===== src/rtl/cpu_pkg.sv =====
// -----------------------------------------------------------------------------
// cpu_pkg
// Shared definitions for the CPU front end: datapath width, the filler
// instruction used for faulting or flushed entries, fetch exception cause
// codes, the fetch state encoding and the IF/ID entry field widths.
// -----------------------------------------------------------------------------
package cpu_pkg;

   localparam int XLEN       = 64;
   localparam int INSN_W     = 32;
   localparam int EXC_CODE_W = 4;

   // ADDI x0, x0, 0
   localparam logic [INSN_W-1:0] NOP_INSN = 32'h00000013;

   localparam logic [EXC_CODE_W-1:0] EXC_INSN_MISALIGNED   = 4'd0;
   localparam logic [EXC_CODE_W-1:0] EXC_INSN_ACCESS_FAULT = 4'd1;

   typedef enum logic [0:0] {
      RUN   = 1'b0,
      FAULT = 1'b1
   } fetch_state_e;

endpackage


===== src/rtl/ifetch_unit_if_id_reg.sv =====
// -----------------------------------------------------------------------------
// if_id_reg
// IF/ID output entry register with a valid/ready handshake toward decode.
//   clk, rst        : clock, synchronous active-high reset
//   load            : capture the in_* entry and mark it valid
//   flush           : drop the held entry (takes priority over load)
//   ready           : decode accepts the held entry this cycle
//   in_*            : entry to capture (instr, pc, exception fields)
//   valid, instr... : held entry presented to decode
// -----------------------------------------------------------------------------
module if_id_reg #(
   parameter int                         XLEN     = cpu_pkg::XLEN,
   parameter logic [cpu_pkg::INSN_W-1:0] NOP_INSN = cpu_pkg::NOP_INSN
) (
   input  logic                             clk,
   input  logic                             rst,
   input  logic                             load,
   input  logic                             flush,
   input  logic                             ready,
   input  logic [cpu_pkg::INSN_W-1:0]       in_instr,
   input  logic [XLEN-1:0]                  in_pc,
   input  logic                             in_exc_en,
   input  logic [cpu_pkg::EXC_CODE_W-1:0]   in_exc_code,
   input  logic [XLEN-1:0]                  in_exc_val,
   output logic                             valid,
   output logic [cpu_pkg::INSN_W-1:0]       instr,
   output logic [XLEN-1:0]                  pc,
   output logic                             exc_en,
   output logic [cpu_pkg::EXC_CODE_W-1:0]   exc_code,
   output logic [XLEN-1:0]                  exc_val
);

   import cpu_pkg::*;

   // Flush only clears valid; the payload fields are don't-care while
   // invalid, so they keep their last value. A handshake with no refill
   // empties the register.
   always_ff @(posedge clk) begin
      if (rst) begin
         valid    <= 1'b0;
         instr    <= NOP_INSN;
         pc       <= '0;
         exc_en   <= 1'b0;
         exc_code <= '0;
         exc_val  <= '0;
      end else if (flush) begin
         valid <= 1'b0;
      end else if (load) begin
         valid    <= 1'b1;
         instr    <= in_instr;
         pc       <= in_pc;
         exc_en   <= in_exc_en;
         exc_code <= in_exc_code;
         exc_val  <= in_exc_val;
      end else if (valid && ready) begin
         valid <= 1'b0;
      end
   end

endmodule


===== src/rtl/ifetch_unit.sv =====
// -----------------------------------------------------------------------------
// ifetch_unit
// Instruction-fetch initiator. Owns the PC, drives the combinational
// instruction memory and registers each fetched word into the IF/ID entry.
// Halts after issuing a fetch exception until a redirect arrives.
//   clk, rst        : clock, synchronous active-high reset
//   imem_addr       : fetch address (the pc register)
//   imem_instr      : instruction word for imem_addr, same cycle
//   imem_exc_*      : memory access fault flag, cause and value
//   redirect_en/pc  : flush the pipeline entry and restart at redirect_pc
//   out_valid/ready : IF/ID handshake toward decode
//   out_*           : IF/ID entry (instr, pc, exception fields)
//   fault_halt      : high while halted in FAULT
// -----------------------------------------------------------------------------
module ifetch_unit #(
   parameter int                         XLEN     = cpu_pkg::XLEN,
   parameter logic [XLEN-1:0]            RESET_PC = '0,
   parameter logic [cpu_pkg::INSN_W-1:0] NOP_INSN = cpu_pkg::NOP_INSN
) (
   input  logic                             clk,
   input  logic                             rst,
   output logic [XLEN-1:0]                  imem_addr,
   input  logic [cpu_pkg::INSN_W-1:0]       imem_instr,
   input  logic                             imem_exc_en,
   input  logic [cpu_pkg::EXC_CODE_W-1:0]   imem_exc_code,
   input  logic [XLEN-1:0]                  imem_exc_val,
   input  logic                             redirect_en,
   input  logic [XLEN-1:0]                  redirect_pc,
   output logic                             out_valid,
   input  logic                             out_ready,
   output logic [cpu_pkg::INSN_W-1:0]       out_instr,
   output logic [XLEN-1:0]                  out_pc,
   output logic                             out_exc_en,
   output logic [cpu_pkg::EXC_CODE_W-1:0]   out_exc_code,
   output logic [XLEN-1:0]                  out_exc_val,
   output logic                             fault_halt
);

   import cpu_pkg::*;

   fetch_state_e            state;
   logic [XLEN-1:0]         pc;
   logic                    adv;
   logic                    load;
   logic                    fault_now;
   logic [INSN_W-1:0]       ld_instr;
   logic                    ld_exc_en;
   logic [EXC_CODE_W-1:0]   ld_code;
   logic [XLEN-1:0]         ld_val;

   assign imem_addr = pc;
   assign adv       = (state == RUN) && (!out_valid || out_ready);
   assign load      = adv && !redirect_en;

   // Build the entry for the current pc. A misaligned pc is checked first
   // and ignores the memory response entirely; otherwise a memory access
   // fault replaces the word with a NOP and forwards the memory's cause.
   always_comb begin
      ld_instr  = imem_instr;
      ld_exc_en = 1'b0;
      ld_code   = '0;
      ld_val    = '0;
      fault_now = 1'b0;
      if (pc[1:0] != 2'b00) begin
         ld_instr  = NOP_INSN;
         ld_exc_en = 1'b1;
         ld_code   = EXC_INSN_MISALIGNED;
         ld_val    = pc;
         fault_now = 1'b1;
      end else if (imem_exc_en) begin
         ld_instr  = NOP_INSN;
         ld_exc_en = 1'b1;
         ld_code   = imem_exc_code;
         ld_val    = imem_exc_val;
         fault_now = 1'b1;
      end
   end

   // PC and fetch state. A redirect always wins and returns to RUN. On a
   // faulting fetch the pc is frozen at the faulting address and the unit
   // halts, so the memory flag is only ever sampled once per fault.
   always_ff @(posedge clk) begin
      if (rst) begin
         pc         <= RESET_PC;
         state      <= RUN;
         fault_halt <= 1'b0;
      end else if (redirect_en) begin
         pc         <= redirect_pc;
         state      <= RUN;
         fault_halt <= 1'b0;
      end else if (adv) begin
         if (fault_now) begin
            state      <= FAULT;
            fault_halt <= 1'b1;
         end else begin
            pc <= pc + XLEN'(4);
         end
      end
   end

   if_id_reg #(
      .XLEN     (XLEN),
      .NOP_INSN (NOP_INSN)
   ) u_if_id_reg (
      .clk         (clk),
      .rst         (rst),
      .load        (load),
      .flush       (redirect_en),
      .ready       (out_ready),
      .in_instr    (ld_instr),
      .in_pc       (pc),
      .in_exc_en   (ld_exc_en),
      .in_exc_code (ld_code),
      .in_exc_val  (ld_val),
      .valid       (out_valid),
      .instr       (out_instr),
      .pc          (out_pc),
      .exc_en      (out_exc_en),
      .exc_code    (out_exc_code),
      .exc_val     (out_exc_val)
   );

endmodule


===== config.mk =====
export PLATFORM = asap7
export DESIGN_NAME = ifetch_unit
export DESIGN_NICKNAME = d
export VERILOG_FILES = /design/src/rtl/cpu_pkg.sv /design/src/rtl/ifetch_unit_if_id_reg.sv /design/src/rtl/ifetch_unit.sv
export SDC_FILE = /design/constraint.sdc
export NUM_CORES = 1
export LEC_CHECK = 0
export ABC_AREA = 1
export BUFFER_PORTS_ARGS = -buffer_cell BUFx2_ASAP7_75t_R
export CAP_MARGIN = 40
export CORE_MARGIN = 2
export CORE_UTILIZATION = 57
export CORNER = BC
export DETAILED_ROUTE_END_ITERATION = 10
export PLACE_DENSITY = 0.82
export SLEW_MARGIN = 20
export SYNTH_ARGS = -nofsm -noshare
export SYNTH_HDL_FRONTEND = slang
export SYNTH_HIERARCHICAL = 1
export SYNTH_MINIMUM_KEEP_SIZE = 0
export SYNTH_SLANG_ARGS = --single-unit

===== constraint.sdc =====
# times in ps, capacitances in fF
create_clock -name clk -period 280 [get_ports clk]
set_input_delay 28 -clock clk [delete_from_list [all_inputs] [get_ports clk]]
set_output_delay 28 -clock clk [all_outputs]
set_load 10 [all_outputs]

===== asap7_excerpts/config.mk =====
# From asap7/config.mk (excerpt)
# A value set with ?= is a default, which the design's own settings replace.
export DONT_USE_CELLS          = *x1p*_ASAP7* *xp*_ASAP7*
export DONT_USE_CELLS          += SDF* ICG*
export IO_PLACER_H             ?= M4
export IO_PLACER_V             ?= M5
export PLACE_DENSITY ?= 0.60
export MIN_ROUTING_LAYER       ?= M2
export MIN_CLK_ROUTING_LAYER   ?= M4
export MAX_ROUTING_LAYER       ?= M7

===== asap7_excerpts/tech.lef =====
# From asap7/lef/asap7_tech_1x_201209.lef (excerpt)
LAYER M2
  TYPE ROUTING ;
  DIRECTION HORIZONTAL ;
  WIDTH 0.018 ;
  PITCH 0.045 0.036 ;
END M2
LAYER M3
  TYPE ROUTING ;
  DIRECTION VERTICAL ;
  PITCH 0.036 ;
  WIDTH 0.018 ;
END M3
LAYER M4
  TYPE ROUTING ;
  DIRECTION HORIZONTAL ;
  PITCH 0.048 ;
  WIDTH 0.024 ;
END M4
LAYER M5
  TYPE ROUTING ;
  DIRECTION VERTICAL ;
  PITCH 0.048 ;
  WIDTH 0.024 ;
END M5
LAYER M6
  TYPE ROUTING ;
  DIRECTION HORIZONTAL ;
  PITCH 0.064 ;
  WIDTH 0.032 ;
END M6
LAYER M7
  TYPE ROUTING ;
  DIRECTION VERTICAL ;
  PITCH 0.064 ;
  WIDTH 0.032 ;
  TYPE ROUTING ;
  DIRECTION VERTICAL ;
END M7
# From asap7/lef/asap7sc7p5t_28_R_1x_220121a.lef (excerpt)
SITE asap7sc7p5t
  CLASS CORE ;
  SIZE 0.054 BY 0.270 ;
END asap7sc7p5t

===== asap7_excerpts/setRC.tcl =====
# From asap7/setRC.tcl (excerpt)
# Resistance in kohm and capacitance in fF, per um of wire. Final timing uses extracted values instead.
set_layer_rc -layer M2 -resistance 4.62311E-02 -capacitance 1.84542E-01
set_layer_rc -layer M3 -resistance 3.63251E-02 -capacitance 1.53955E-01
set_layer_rc -layer M4 -resistance 2.03083E-02 -capacitance 1.89434E-01
set_layer_rc -layer M5 -resistance 1.93005E-02 -capacitance 1.71593E-01
set_layer_rc -layer M6 -resistance 1.18619E-02 -capacitance 1.76146E-01
set_layer_rc -layer M7 -resistance 1.25311E-02 -capacitance 1.47030E-01
set_wire_rc -signal -resistance 3.23151E-02 -capacitance 1.73323E-01
set_wire_rc -clock -resistance 5.13971E-02 -capacitance 1.44549E-01

===== asap7_excerpts/cells.lib =====
/* An excerpt, not the whole library; the values are those that the flow read. It holds, for a
   selection of cell families, the type with the most total area after synthesis of the first run.
   It also covers part of the worst setup path after synthesis of the first run. Delay tables are
   given for some arcs of that path, cut to the rows and columns near its slews and loads. Units and
   nominal conditions, the same in each file, are given once. Everything else is left out. */
/* asap7/lib/NLDM/asap7sc7p5t_AO_RVT_FF_nldm_211120.lib.gz */
library (asap7sc7p5t_AO_RVT_FF_nldm_211120) {
  delay_model : table_lookup;
  capacitive_load_unit (1,ff);
  leakage_power_unit : "1pW";
  time_unit : "1ps";
  voltage_unit : "1V";
  nom_temperature : 0;
  nom_voltage : 0.77;
  operating_conditions (PVT_0P77V_0C) {
    process : 1;
    temperature : 0;
    voltage : 0.77;
  }
  cell (AOI21x1_ASAP7_75t_R) {
    area : 0.11664;
    leakage_power () {
      value : 80.7926;
    }
    pin (Y) {
      direction : output;
      function : "(!A1 * !B) + (!A2 * !B)";
    }
    pin (A1) {
      direction : input;
      capacitance : 1.23979;
    }
    pin (A2) {
      direction : input;
      capacitance : 1.08977;
    }
    pin (B) {
      direction : input;
      capacitance : 1.24162;
    }
  }
}
/* asap7/lib/NLDM/asap7sc7p5t_INVBUF_RVT_FF_nldm_220122.lib.gz */
library (asap7sc7p5t_INVBUF_RVT_FF_nldm_211120) {
  lu_table_template (delay_template_7x7_x1) {
    variable_1 : input_net_transition;
    variable_2 : total_output_net_capacitance;
  }
  cell (BUFx3_ASAP7_75t_R) {
    area : 0.08748;
    pin (Y) {
      direction : output;
      function : "A";
      timing () {
        related_pin : "A";
        timing_sense : positive_unate;
        timing_type : combinational;
        cell_rise (delay_template_7x7_x1) {
          index_1 ("20, 40");
          index_2 ("2.88, 5.76, 11.52, 23.04");
          values ( \
            "17.495, 20.3944, 25.6585, 35.9459", \
            "21.1285, 24.0605, 29.4169, 39.6587" \
          );
        }
      }
    }
    pin (A) {
      direction : input;
      capacitance : 0.693513;
    }
  }
  cell (INVx1_ASAP7_75t_R) {
    area : 0.04374;
    pin (Y) {
      direction : output;
      function : "!A";
      timing () {
        related_pin : "A";
        timing_sense : negative_unate;
        timing_type : combinational;
        cell_fall (delay_template_7x7_x1) {
          index_1 ("20, 40, 80");
          index_2 ("0.72, 1.44");
          values ( \
            "7.4414, 10.1602", \
            "9.35102, 13.0167", \
            "11.6061, 16.525" \
          );
        }
      }
    }
    pin (A) {
      direction : input;
      capacitance : 0.683716;
    }
  }
}
/* asap7/lib/NLDM/asap7sc7p5t_OA_RVT_FF_nldm_211120.lib.gz */
library (asap7sc7p5t_OA_RVT_FF_nldm_211120) {
  lu_table_template (delay_template_7x7_x1) {
    variable_1 : input_net_transition;
    variable_2 : total_output_net_capacitance;
  }
  cell (OAI21x1_ASAP7_75t_R) {
    area : 0.11664;
    leakage_power () {
      value : 91.5746;
    }
    pin (Y) {
      direction : output;
      function : "(!A1 * !A2) + (!B)";
      timing () {
        related_pin : "A2";
        timing_sense : negative_unate;
        timing_type : combinational;
        cell_rise (delay_template_7x7_x1) {
          index_1 ("5, 10, 20, 40");
          index_2 ("1.44, 2.88, 5.76, 11.52");
          values ( \
            "9.5004, 13.1941, 20.5259, 35.1274", \
            "10.7015, 14.4116, 21.754, 36.3768", \
            "12.7978, 16.8088, 24.1873, 38.8103", \
            "15.9262, 20.5735, 28.794, 43.4584" \
          );
        }
      }
    }
    pin (A1) {
      direction : input;
      capacitance : 1.23921;
    }
    pin (A2) {
      direction : input;
      capacitance : 1.07892;
    }
    pin (B) {
      direction : input;
      capacitance : 1.37889;
    }
  }
}
/* asap7/lib/NLDM/asap7sc7p5t_SIMPLE_RVT_FF_nldm_211120.lib.gz */
library (asap7sc7p5t_SIMPLE_RVT_FF_nldm_250407) {
  lu_table_template (delay_template_7x7) {
    variable_1 : input_net_transition;
    variable_2 : total_output_net_capacitance;
  }
  cell (NAND3x2_ASAP7_75t_R) {
    area : 0.2916;
    cell_leakage_power : 218.325;
    leakage_power () {
      value : 218.325;
    }
    pin (Y) {
      direction : output;
      function : "(!A) + (!B) + (!C)";
    }
    pin (A) {
      direction : input;
      capacitance : 2.8911;
    }
    pin (B) {
      direction : input;
      capacitance : 2.82094;
    }
    pin (C) {
      direction : input;
      capacitance : 2.6173;
    }
  }
  cell (NOR2x2_ASAP7_75t_R) {
    area : 0.1458;
    pin (Y) {
      direction : output;
      function : "(!A * !B)";
      timing () {
        related_pin : "A";
        timing_sense : negative_unate;
        timing_type : combinational;
        cell_fall (delay_template_7x7) {
          index_1 ("20, 40, 80");
          index_2 ("2.88, 5.76, 11.52, 23.04");
          values ( \
            "13.02, 16.8879, 23.7455, 37.2477", \
            "16.8085, 21.8272, 29.9906, 43.7167", \
            "21.8517, 28.4557, 39.1611, 55.9979" \
          );
        }
      }
    }
    pin (A) {
      direction : input;
      capacitance : 2.10831;
    }
    pin (B) {
      direction : input;
      capacitance : 2.22658;
    }
  }
}
/* asap7/lib/NLDM/asap7sc7p5t_SEQ_RVT_FF_nldm_220123.lib */
library (asap7sc7p5t_SEQ_RVT_FF_nldm_220123) {
  lu_table_template (delay_template_7x7) {
    variable_1 : input_net_transition;
    variable_2 : total_output_net_capacitance;
  }
  cell (DFFHQNx1_ASAP7_75t_R) {
    area : 0.2916;
    leakage_power () {
      value : 150.698;
    }
    pin (QN) {
      direction : output;
      function : "IQN";
      timing () {
        related_pin : "CLK";
        timing_sense : non_unate;
        timing_type : rising_edge;
        cell_fall (delay_template_7x7) {
          index_1 ("5, 10");
          index_2 ("1.44, 2.88");
          values ( \
            "35.789, 41.5655", \
            "37.3171, 43.095" \
          );
        }
      }
    }
    pin (CLK) {
      direction : input;
      capacitance : 0.52201;
    }
    pin (D) {
      direction : input;
      capacitance : 0.62135;
    }
    ff (IQN,IQNN) {
      clocked_on : "CLK";
      next_state : "!D";
    }
  }
}

; Yosys cells after proc, flatten, opt, wreduce, memory -nomap -nowiden
; Cells that the tools add are included.
[totals]
input_bits = 169
ff_bits = 231
output_inout_bits = 231
elab_cells = 38
[classes]
n_reduce_logical = 13
n_eq_ne = 1
bitwise_logic = 2
n_addsub = 1
muxes = 13
[ops]
columns = operator, n
row1 = 64-bit two-way mux, 5
row2 = 64-bit by 3-bit adder with 64-bit output (second input constant), 1
row3 = 32-bit two-way mux, 2
row4 = 4-bit two-way mux, 2
row5 = 2-bit AND reduction, 3
row6 = 2-bit nonzero test, 3
row7 = 1-bit two-way mux, 4
row8 = 1-bit logical AND, 3
row9 = 1-bit logical NOT, 2
row10 = 2-bit != test (second input constant), 1
row11 = 1-bit NOT, 2
row12 = 2-bit OR reduction, 1
row13 = 1-bit logical OR, 1

; Depth between registers and ports, before layout
; Gate-level depths: netlist of the first run.
[depth]
ltp_word = 5
mapped_depth = 11
ltp_nobuf = 10

; By module
; Netlist of the first run, hierarchy kept.
[by_module_without_submodules]
columns = module, cells_each, seq_area_each_um2, n_inst, area_per_inst_um2
row1 = if_id_reg, 927, 48.406, 1, 145.887
row2 = ifetch_unit, 872, 18.954, 1, 95.659

; Worst setup path after synthesis of the first run
; Ideal clock, no wire load.
[synth_path]
kind = flip-flop to flip-flop
start = reg u_if_id_reg.valid
end = reg pc[28], in the netlist imem_addr[28]
slack_ps = 62.0
path_buffers = 1
setup_ps = 15.1
stages_incl_launch_ff = 9
synth_period_minus_slack_ps = 218.0
t_arrival_ps = 203.0
t_required_ps = 264.9
path_cell_list = DFFHQNx1 INVx1 INVx1 OAI21x1 NOR2x2 NOR2x2 BUFx3 AO22x1 OA21x2
[synth_via]
elab_chain_len = 5
[synth_rtl]
columns = element, line
row1 = "start, declared", ifetch_unit_if_id_reg.sv:25  ; output logic valid,
row2 = "start signal, assigned", ifetch_unit_if_id_reg.sv:40  ; valid <= 1'b0;
row3 = "start signal, assigned", ifetch_unit_if_id_reg.sv:47  ; valid <= 1'b0;
row4 = "start signal, assigned", ifetch_unit_if_id_reg.sv:49  ; valid <= 1'b1;
row5 = 1-bit logical NOT, ifetch_unit.sv:52  ; assign adv = (state == RUN) && (!out_valid || out_ready);
row6 = 1-bit logical OR, ifetch_unit.sv:52
row7 = 1-bit logical AND, ifetch_unit.sv:52
row8 = 2-bit nonzero test (no line), --
row9 = 2-bit AND reduction (no line), --
row10 = "end signal, assigned", ifetch_unit.sv:88  ; pc <= redirect_pc;
row11 = "end signal, assigned", ifetch_unit.sv:96  ; pc <= pc + XLEN'(4);
row12 = "end, declared", ifetch_unit.sv:42  ; logic [XLEN-1:0] pc;
; No other way between the ends.
; A chain may end at the register's enable or synchronous reset.

; Worst setup path in the final report of the first run
[layout_path]
start = reg u_if_id_reg.valid
end = reg pc[35], in the netlist imem_addr[35]
; The elaborated chain is that of the path after synthesis.

; Use of the excerpt's cells after synthesis of the first run
[synth_cell_usage]
columns = cell, n, total_area_um2
row1 = DFFHQNx1, 231, 67.360
row2 = NAND3x2, 100, 29.160
row3 = AOI21x1, 229, 26.711
row4 = OAI21x1, 192, 22.395
row5 = INVx1, 259, 11.329
row6 = BUFx3, 40, 3.499
row7 = NOR2x2, 12, 1.750
row8 = other types (25), 736, 79.344
row9 = total, 1799, 241.547

; Cell delays on the worst setup path before layout of the first run
; Ideal clock, no wire load.
[synth_path_start]
kind = flip-flop to flip-flop
launch_clock_arrival_ps = 0.0
[synth_arcs]
columns = cell, arc, edge_in_out, input_transition_ps, fanout, load_fF, arc_delay_ps, out_arrival_ps
row1 = DFFHQNx1, CLK -> QN, rise -> fall, 0.0, 2, 1.77, 35.6, 35.6
row2 = INVx1, A -> Y, fall -> rise, 19.1, 2, 10.68, 36.2, 71.8
row3 = INVx1, A -> Y, rise -> fall, 65.2, 1, 1.08, 13.0, 84.8
row4 = OAI21x1, A2 -> Y, fall -> rise, 17.5, 3, 3.83, 18.6, 103.4
row5 = NOR2x2, A -> Y, rise -> fall, 28.6, 10, 8.39, 22.4, 125.8
row6 = NOR2x2, B -> Y, fall -> rise, 28.8, 9, 6.55, 19.7, 145.5
row7 = BUFx3, A -> Y, rise -> rise, 27.1, 10, 8.95, 24.6, 170.2
row8 = AO22x1, B1 -> Y, rise -> rise, 21.3, 1, 0.65, 17.5, 187.7
row9 = OA21x2, A2 -> Y, rise -> rise, 10.6, 1, 0.62, 15.3, 203.0
[synth_path_end]
t_arrival_ps = 203.0
t_required_ps = 264.9
slack_ps = 62.0

==> results of run 1 <==
## sequential cells by signal, indices dropped and copies added, names as in the netlist
| register | count |
|---|---|
| imem_addr | 64 |
| u_if_id_reg/exc_val | 64 |
| u_if_id_reg/pc | 64 |
| u_if_id_reg/instr | 32 |
| u_if_id_reg/exc_code | 4 |
| state | 1 |
| u_if_id_reg/exc_en | 1 |
| u_if_id_reg/valid | 1 |
## synth_stat cells
library cell and instances:
INVx1 259, DFFHQNx1 231, AOI21x1 229, OAI21x1 192, NOR2x1 145, NAND2x1 142
NAND3x2 100, AO22x1 77, NAND3x1 69, BUFx2 67, AND3x1 55, BUFx3 40
OA21x2 37, AOI22x1 26, AO21x1 22, BUFx12f 13, AND2x2 12, NOR2x2 12
BUFx4f 11, NAND2x2 11, BUFx8 9, NOR3x1 8, BUFx6f 7, OA211x2 6
OR4x1 5, INVx2 3, INVx3 3, AND2x4 2, OR3x1 2, XOR2x2 2
INVx4 1, XOR2x1 1
## metal layers
metal / wire length (µm) / track usage, % / up-vias
M6: 0 / 0 / 0
M1: - / - / 7337
M3: 3660 / 29.7 / 1725
M4: 1030 / 5.46 / 342
M7: 0 / 0 / -
M2: 2420 / 30.2 / 11000
M5: 356 / 3.89 / 2
## layout by cell type (no fill, tap or decap), types with 69 or more instances in the layout
master	count
OAI21x1	192
NOR2x1	144
INVx1	258
NAND3x1	69
AO22x1	77
DFFHQNx1	231
AOI21x1	229
BUFx2	811
NAND3x2	100
NAND2x1	142
## metrics by stage
step	util, %	instances	worst slack (ps)	cell area, µm²	power [µW]
2_1_floorplan	-	1799	62.0	242	2180
3_3_place_gp	64.0	2254	40.9	266	2310
3_5_place_dp	64.1	2256	40.5	266	2320
4_1_cts	72.8	2699	20.9	303	3520
5_1_grt	73.0	2709	4.87	304	3620
6_report	73.0	2709	9.91	304	3540
## power by group
part	switching, µW	internal [µW]	total [µW]
Combinational	716	365	1080
Sequential	41.2	1310	1350
Clock	473	636	1110
Total	1230	2310	3540
## area by class of cell
cell class,instances,area (µm²)
Multi-Input combinational cell,1155,147
Fill cell,1831,112
Sequential cell,231,67.4
Timing Repair Buffer,863,66.0
Inverter,266,12.0
Clock buffer,43,6.95
Tap cell,150,4.37
Clock inverter,1,0.0729
## worst reg2reg max path: stages (launching register included)
cell and delay [ps]:
DFFHQNx1 40, INVx1 12, INVx1 8, OAI21x1 20, NOR2x2 25, NOR2x2 35, BUFx6f 26, BUFx6f 40
AOI22x1 11, BUFx2 19, AOI21x1 8, BUFx2 16
## timing repair
action | in CTS | in global routing
hold buffers | 399 | 9
hold endpoints to repair | 172 | 8
setup buffers | 0 | 0
resized for setup | 0 | 0
endpoints found under the setup margin | 0 | 0
## logic make-up after synthesis
group	after synthesis	synth area share, %
compound gates	589	28.7
buf+inv	413	11.4
flops	231	27.9
xor+xnor	3	0.205
simple gates	563	31.8
## worst min path at each step
stage	start	endpoint	cells after the start
final	redirect_pc[39]	imem_addr[39]	6
after global placement	u_if_id_reg/exc_val[56]	u_if_id_reg/exc_val[56]	3
after CTS	redirect_pc[6]	imem_addr[6]	5
after global routing	redirect_pc[39]	imem_addr[39]	6
after floorplan	redirect_pc[36]	imem_addr[36]	2
after detailed placement	u_if_id_reg/exc_val[23]	u_if_id_reg/exc_val[23]	3
==> impl_results.md, run 1 <==
- Total GRT Usage: 14.3%
- Num CTS Buffers: 28
- Vias in the first global route: 18800
- Full die area: 604 µm²
- IR drop worst, VDD: 5.26 mV
- Slew Limit Fails: 0
- CP Buf/Inv Count: 6
- Critical Path AT: 337 ps
- Total gr overflow: 0
- Die Width: 24.6 µm
- Max cap viols: 0
- FF+latch count, synth: 231
- Slowest-stage cell, CP: DFFHQNx1
- Top delay family on crit path: buffers and inverters
- Final Wtd Congestion: 0.625
- Worst-margin pin slew: 284 ps
- Syn Nets: 1968
- Clock net sink count: 231
- Core ar.: 416 µm²
- Fmax: 3700 MHz
- # IOs: 400
- Sequential fraction of the synthesis area: 27.9%
- Fin nets: 2714
- Dpl hpwl: 5230 µm
- Pre-antenna DRT Iters: 6
- RSZ-0062 raised after global routing: no
- Largest area contributor in the netlist: DFFHQNx1
- Crit path capture type: flip-flop
- Slew headroom: 11.4%
- Routed vias/inst: 7.53
- Residual DRC: 0
- R2R Path End: imem_addr[35]
- Hold_ws: 4.61 ps
- Port buffer count: 399
- Worst skew pair latency: 78 ps
- Crit path time final: 270 ps
- FP Rows: 75
- Via Count: 20400
- Die Y: 24.6 µm
- Final count of negative-setup-slack endpoints: 0
- HP Class: in -> reg
- Kind of critical path: reg -> reg
- Worst clock skew: 6.32 ps
- Netlist cell types: 32
- Final Hold Violating Endpoints: 0
- Fin crit share: 96.5%
- Initial DRC count: 400
- Max Root-Sink Buffers: 3
- Avg Inst Size Synth: 0.134 µm²
- Max stage delay on crit path: 40 ps
- Critical path, cell by cell: INVx1, INVx1, OAI21x1, NOR2x2, NOR2x2, BUFx6f, BUFx6f, AOI22x1, BUFx2, AOI21x1, BUFx2
- Worst Setup SP: u_if_id_reg/valid
- Area Growth Syn to Fin: 25.7%
- Clk root buf: BUFx4
- TritonCTS clock tree: done
- R2r setup slk: 10 ps
- H-tree depth: 1
- Power per cell area: 11700 nW/µm²
- Initial Utilization: 58.1%
- Synthesized area: 242 µm²
- Leak: 0.182 µW
- Number of antenna diodes: 0
- Worst reg-to-reg path cell count: 11
- Gate Count Post-Synth: 1799
- Required time of the critical path: 347 ps
- Synth area leaders: DFFHQNx1 (28%), NAND3x2 (12%), AOI21x1 (11%)
- Global-route wire length before repair: 11000 µm
- Run status: finished clean
- Critical path endpoint: imem_addr[35]
- Post-DRT Antenna Nets: 0
- WL/cell: 2.76 µm
- CP max FO: 20
- WP depth: 11
- Setup TNS: 0 ps
- Routed WL: 7470 µm
- Largest net degree at the start of global routing: 66
- Syn. warnings: 33
- Clock-pin slew on the worst setup and hold paths: 13 ps
- Worst r2r src: u_if_id_reg/valid
- Worst Setup Start Kind: flip-flop
- Share of layout cells above drive strength 1: 42.9%
- Yosys top cell area share: 27.9%
(Power assumes the default switching activity.)
==> run 2: changes to the inputs <==
- RECOVER_POWER: unset -> 50
==> impl_results.md, run 2 (synthesis gave the netlist of run 1 again) <==
- Residual DRC: 0
- Hold EP: imem_addr[39]
- Dpl hpwl: 5230 µm
- Core ar.: 416 µm²
- R2R Path End: u_if_id_reg/pc[36]
- Die Width: 24.6 µm
- Commonest cells after routing, fill and taps aside: BUFx2 (814), INVx1 (259), DFFHQNx1 (231)
- Total gr overflow: 0
- Fin crit share: 95.0%
- Slew headroom: 18.9%
- Required time of the critical path: 350 ps
- Post-cts hold buffer count: 399
- Clock-pin slew on the worst setup and hold paths: 13 ps
- Critical path, cell by cell: INVx1, INVx1, OAI21x1, NOR2x1, BUFx6f, BUFx16f, NAND3x1, AOI21x1
- Core Util, Final: 73.0%
- Worst r2r src: u_if_id_reg/valid
- Fmax: 3760 MHz
- Top delay family on crit path: buffers and inverters
- Most common cell after layout, fill and taps aside: BUFx2
- R2r setup slk: 14 ps
- Final count of negative-setup-slack endpoints: 0
- Global-route wire length before repair: 11000 µm
- Critical Path AT: 336 ps
- Initial DRC count: 392
- Largest net degree at the start of global routing: 66
- CP max FO: 39
- Die Y: 24.6 µm
- Worst clock skew: 7.15 ps
- Num CTS Buffers: 28
- # IOs: 400
- Worst Setup Start Kind: flip-flop
- Leak: 0.181 µW
- Clk root buf: BUFx4
- H-tree depth: 1
- Number of antenna diodes: 0
- Most used cell, CP: INVx1
- Initial Utilization: 58.1%
- Max cap viols: 0
- Via Count: 20500
- Area Growth Syn to Fin: 25.5%
- Min-Delay Startpoint: redirect_pc[39]
- Worst reg-to-reg path cell count: 8
- Pre-antenna DRT Iters: 4
- Routed vias/inst: 7.55
- TritonCTS clock tree: done
- CP Buf/Inv Count: 4
- Worst Setup SP: u_if_id_reg/valid
- CTS resizes: 0
- Run status: finished clean
- Max Root-Sink Buffers: 3
- Post-CTS Setup Inserts: 0
- Full die area: 604 µm²
- Port buffer count: 399
- Clock net sink count: 231
- # fillers: 1834
- Post-DRT Antenna Nets: 0
- Total GRT Usage: 14.3%
- Hold_ws: 5.01 ps
- Hold path depth: 6
- Slew Limit Fails: 0
- WL/cell: 2.76 µm
- Crit path time final: 266 ps
- HP Class: in -> reg
- Power per cell area: 11700 nW/µm²
- IR drop worst, VDD: 5.26 mV
- Crit path capture type: flip-flop
- Fin nets: 2714
- Max stage delay on crit path: 40 ps
- Worst skew pair latency: 78 ps
- Kind of critical path: reg -> reg
- Slowest-stage cell, CP: DFFHQNx1
- RSZ-0062 raised after global routing: no
- Final Wtd Congestion: 0.625
- Vias in the first global route: 18800
- Final Hold Violating Endpoints: 0
- Share of layout cells above drive strength 1: 42.8%
- Setup TNS: 0 ps
- Routed WL: 7480 µm
- FP Rows: 75
- Worst-margin pin slew: 259 ps
==> run 2: changes by cell type in the layout (fill, tap and decap cells not counted) <==
cell    previous run  this run
NOR2x2            13        10
INVx2              4         3
BUFx2            811       814
NOR2x1           144       147
AND2x4             2         1
AND2x2            12        13
BUFx3             28        25
INVx1            258       259
==> run 2: worst reg2reg max path, stage by stage (launching register included) <==
cell	delay [ps]
DFFHQNx1	40
INVx1	12
INVx1	8
OAI21x1	17
NOR2x1	37
BUFx6f	35
BUFx16f	33
NAND3x1	66
AOI21x1	10
==> run 2: worst max path at each step <==
stage	end	slack (ps)	cells past startpoint
after CTS	imem_addr[40]	21	11
final	u_if_id_reg/pc[36]	14	8
after global placement	u_if_id_reg/exc_val[47]	41	7
after global routing	imem_addr[42]	10	10
after floorplan	imem_addr[28]	62	8
after detailed placement	u_if_id_reg/exc_val[51]	41	7
==> run 2: area by class of cell <==
cell class | count | area (µm²) | area share, %
clock inverters | 1 | 0.0729 | 0.0240
multi-input cells | 1155 | 147 | 48.3
inverters | 266 | 11.9 | 3.94
clock buffers | 43 | 6.95 | 2.29
repair buffers | 863 | 66.0 | 21.8
well taps | 150 | 4.37 | 1.44
flip-flops and latches | 231 | 67.4 | 22.2
==> run 2: report_power, final <==
group / switching [µW] / internal [µW] / leakage (µW)
logic: 715 / 365 / 0.138
registers: 41.0 / 1310 / 0.0377
clock network: 475 / 637 / 0.00606
==> run 2: routing by layer <==
layer	wire length [µm]	vias to the layer above	global-route usage, %
M1	-	7345	-
M2	2410	11000	30.2
M3	3660	1762	29.7
M4	1050	342	5.46
M5	358	2	3.89
M6	0	0	0
M7	0	-	0
==> run 2: stage by stage <==
| stage | setup WS, ps | power, µW | instance area [µm²] | std cells |
|---|---|---|---|---|
| 2_1_floorplan | 62.0 | 2180 | 242 | 1799 |
| 3_3_place_gp | 40.9 | 2310 | 266 | 2254 |
| 3_5_place_dp | 40.5 | 2320 | 266 | 2256 |
| 4_1_cts | 20.9 | 3520 | 303 | 2699 |
| 5_1_grt | 9.51 | 3620 | 303 | 2709 |
| 6_report | 14.0 | 3540 | 303 | 2709 |
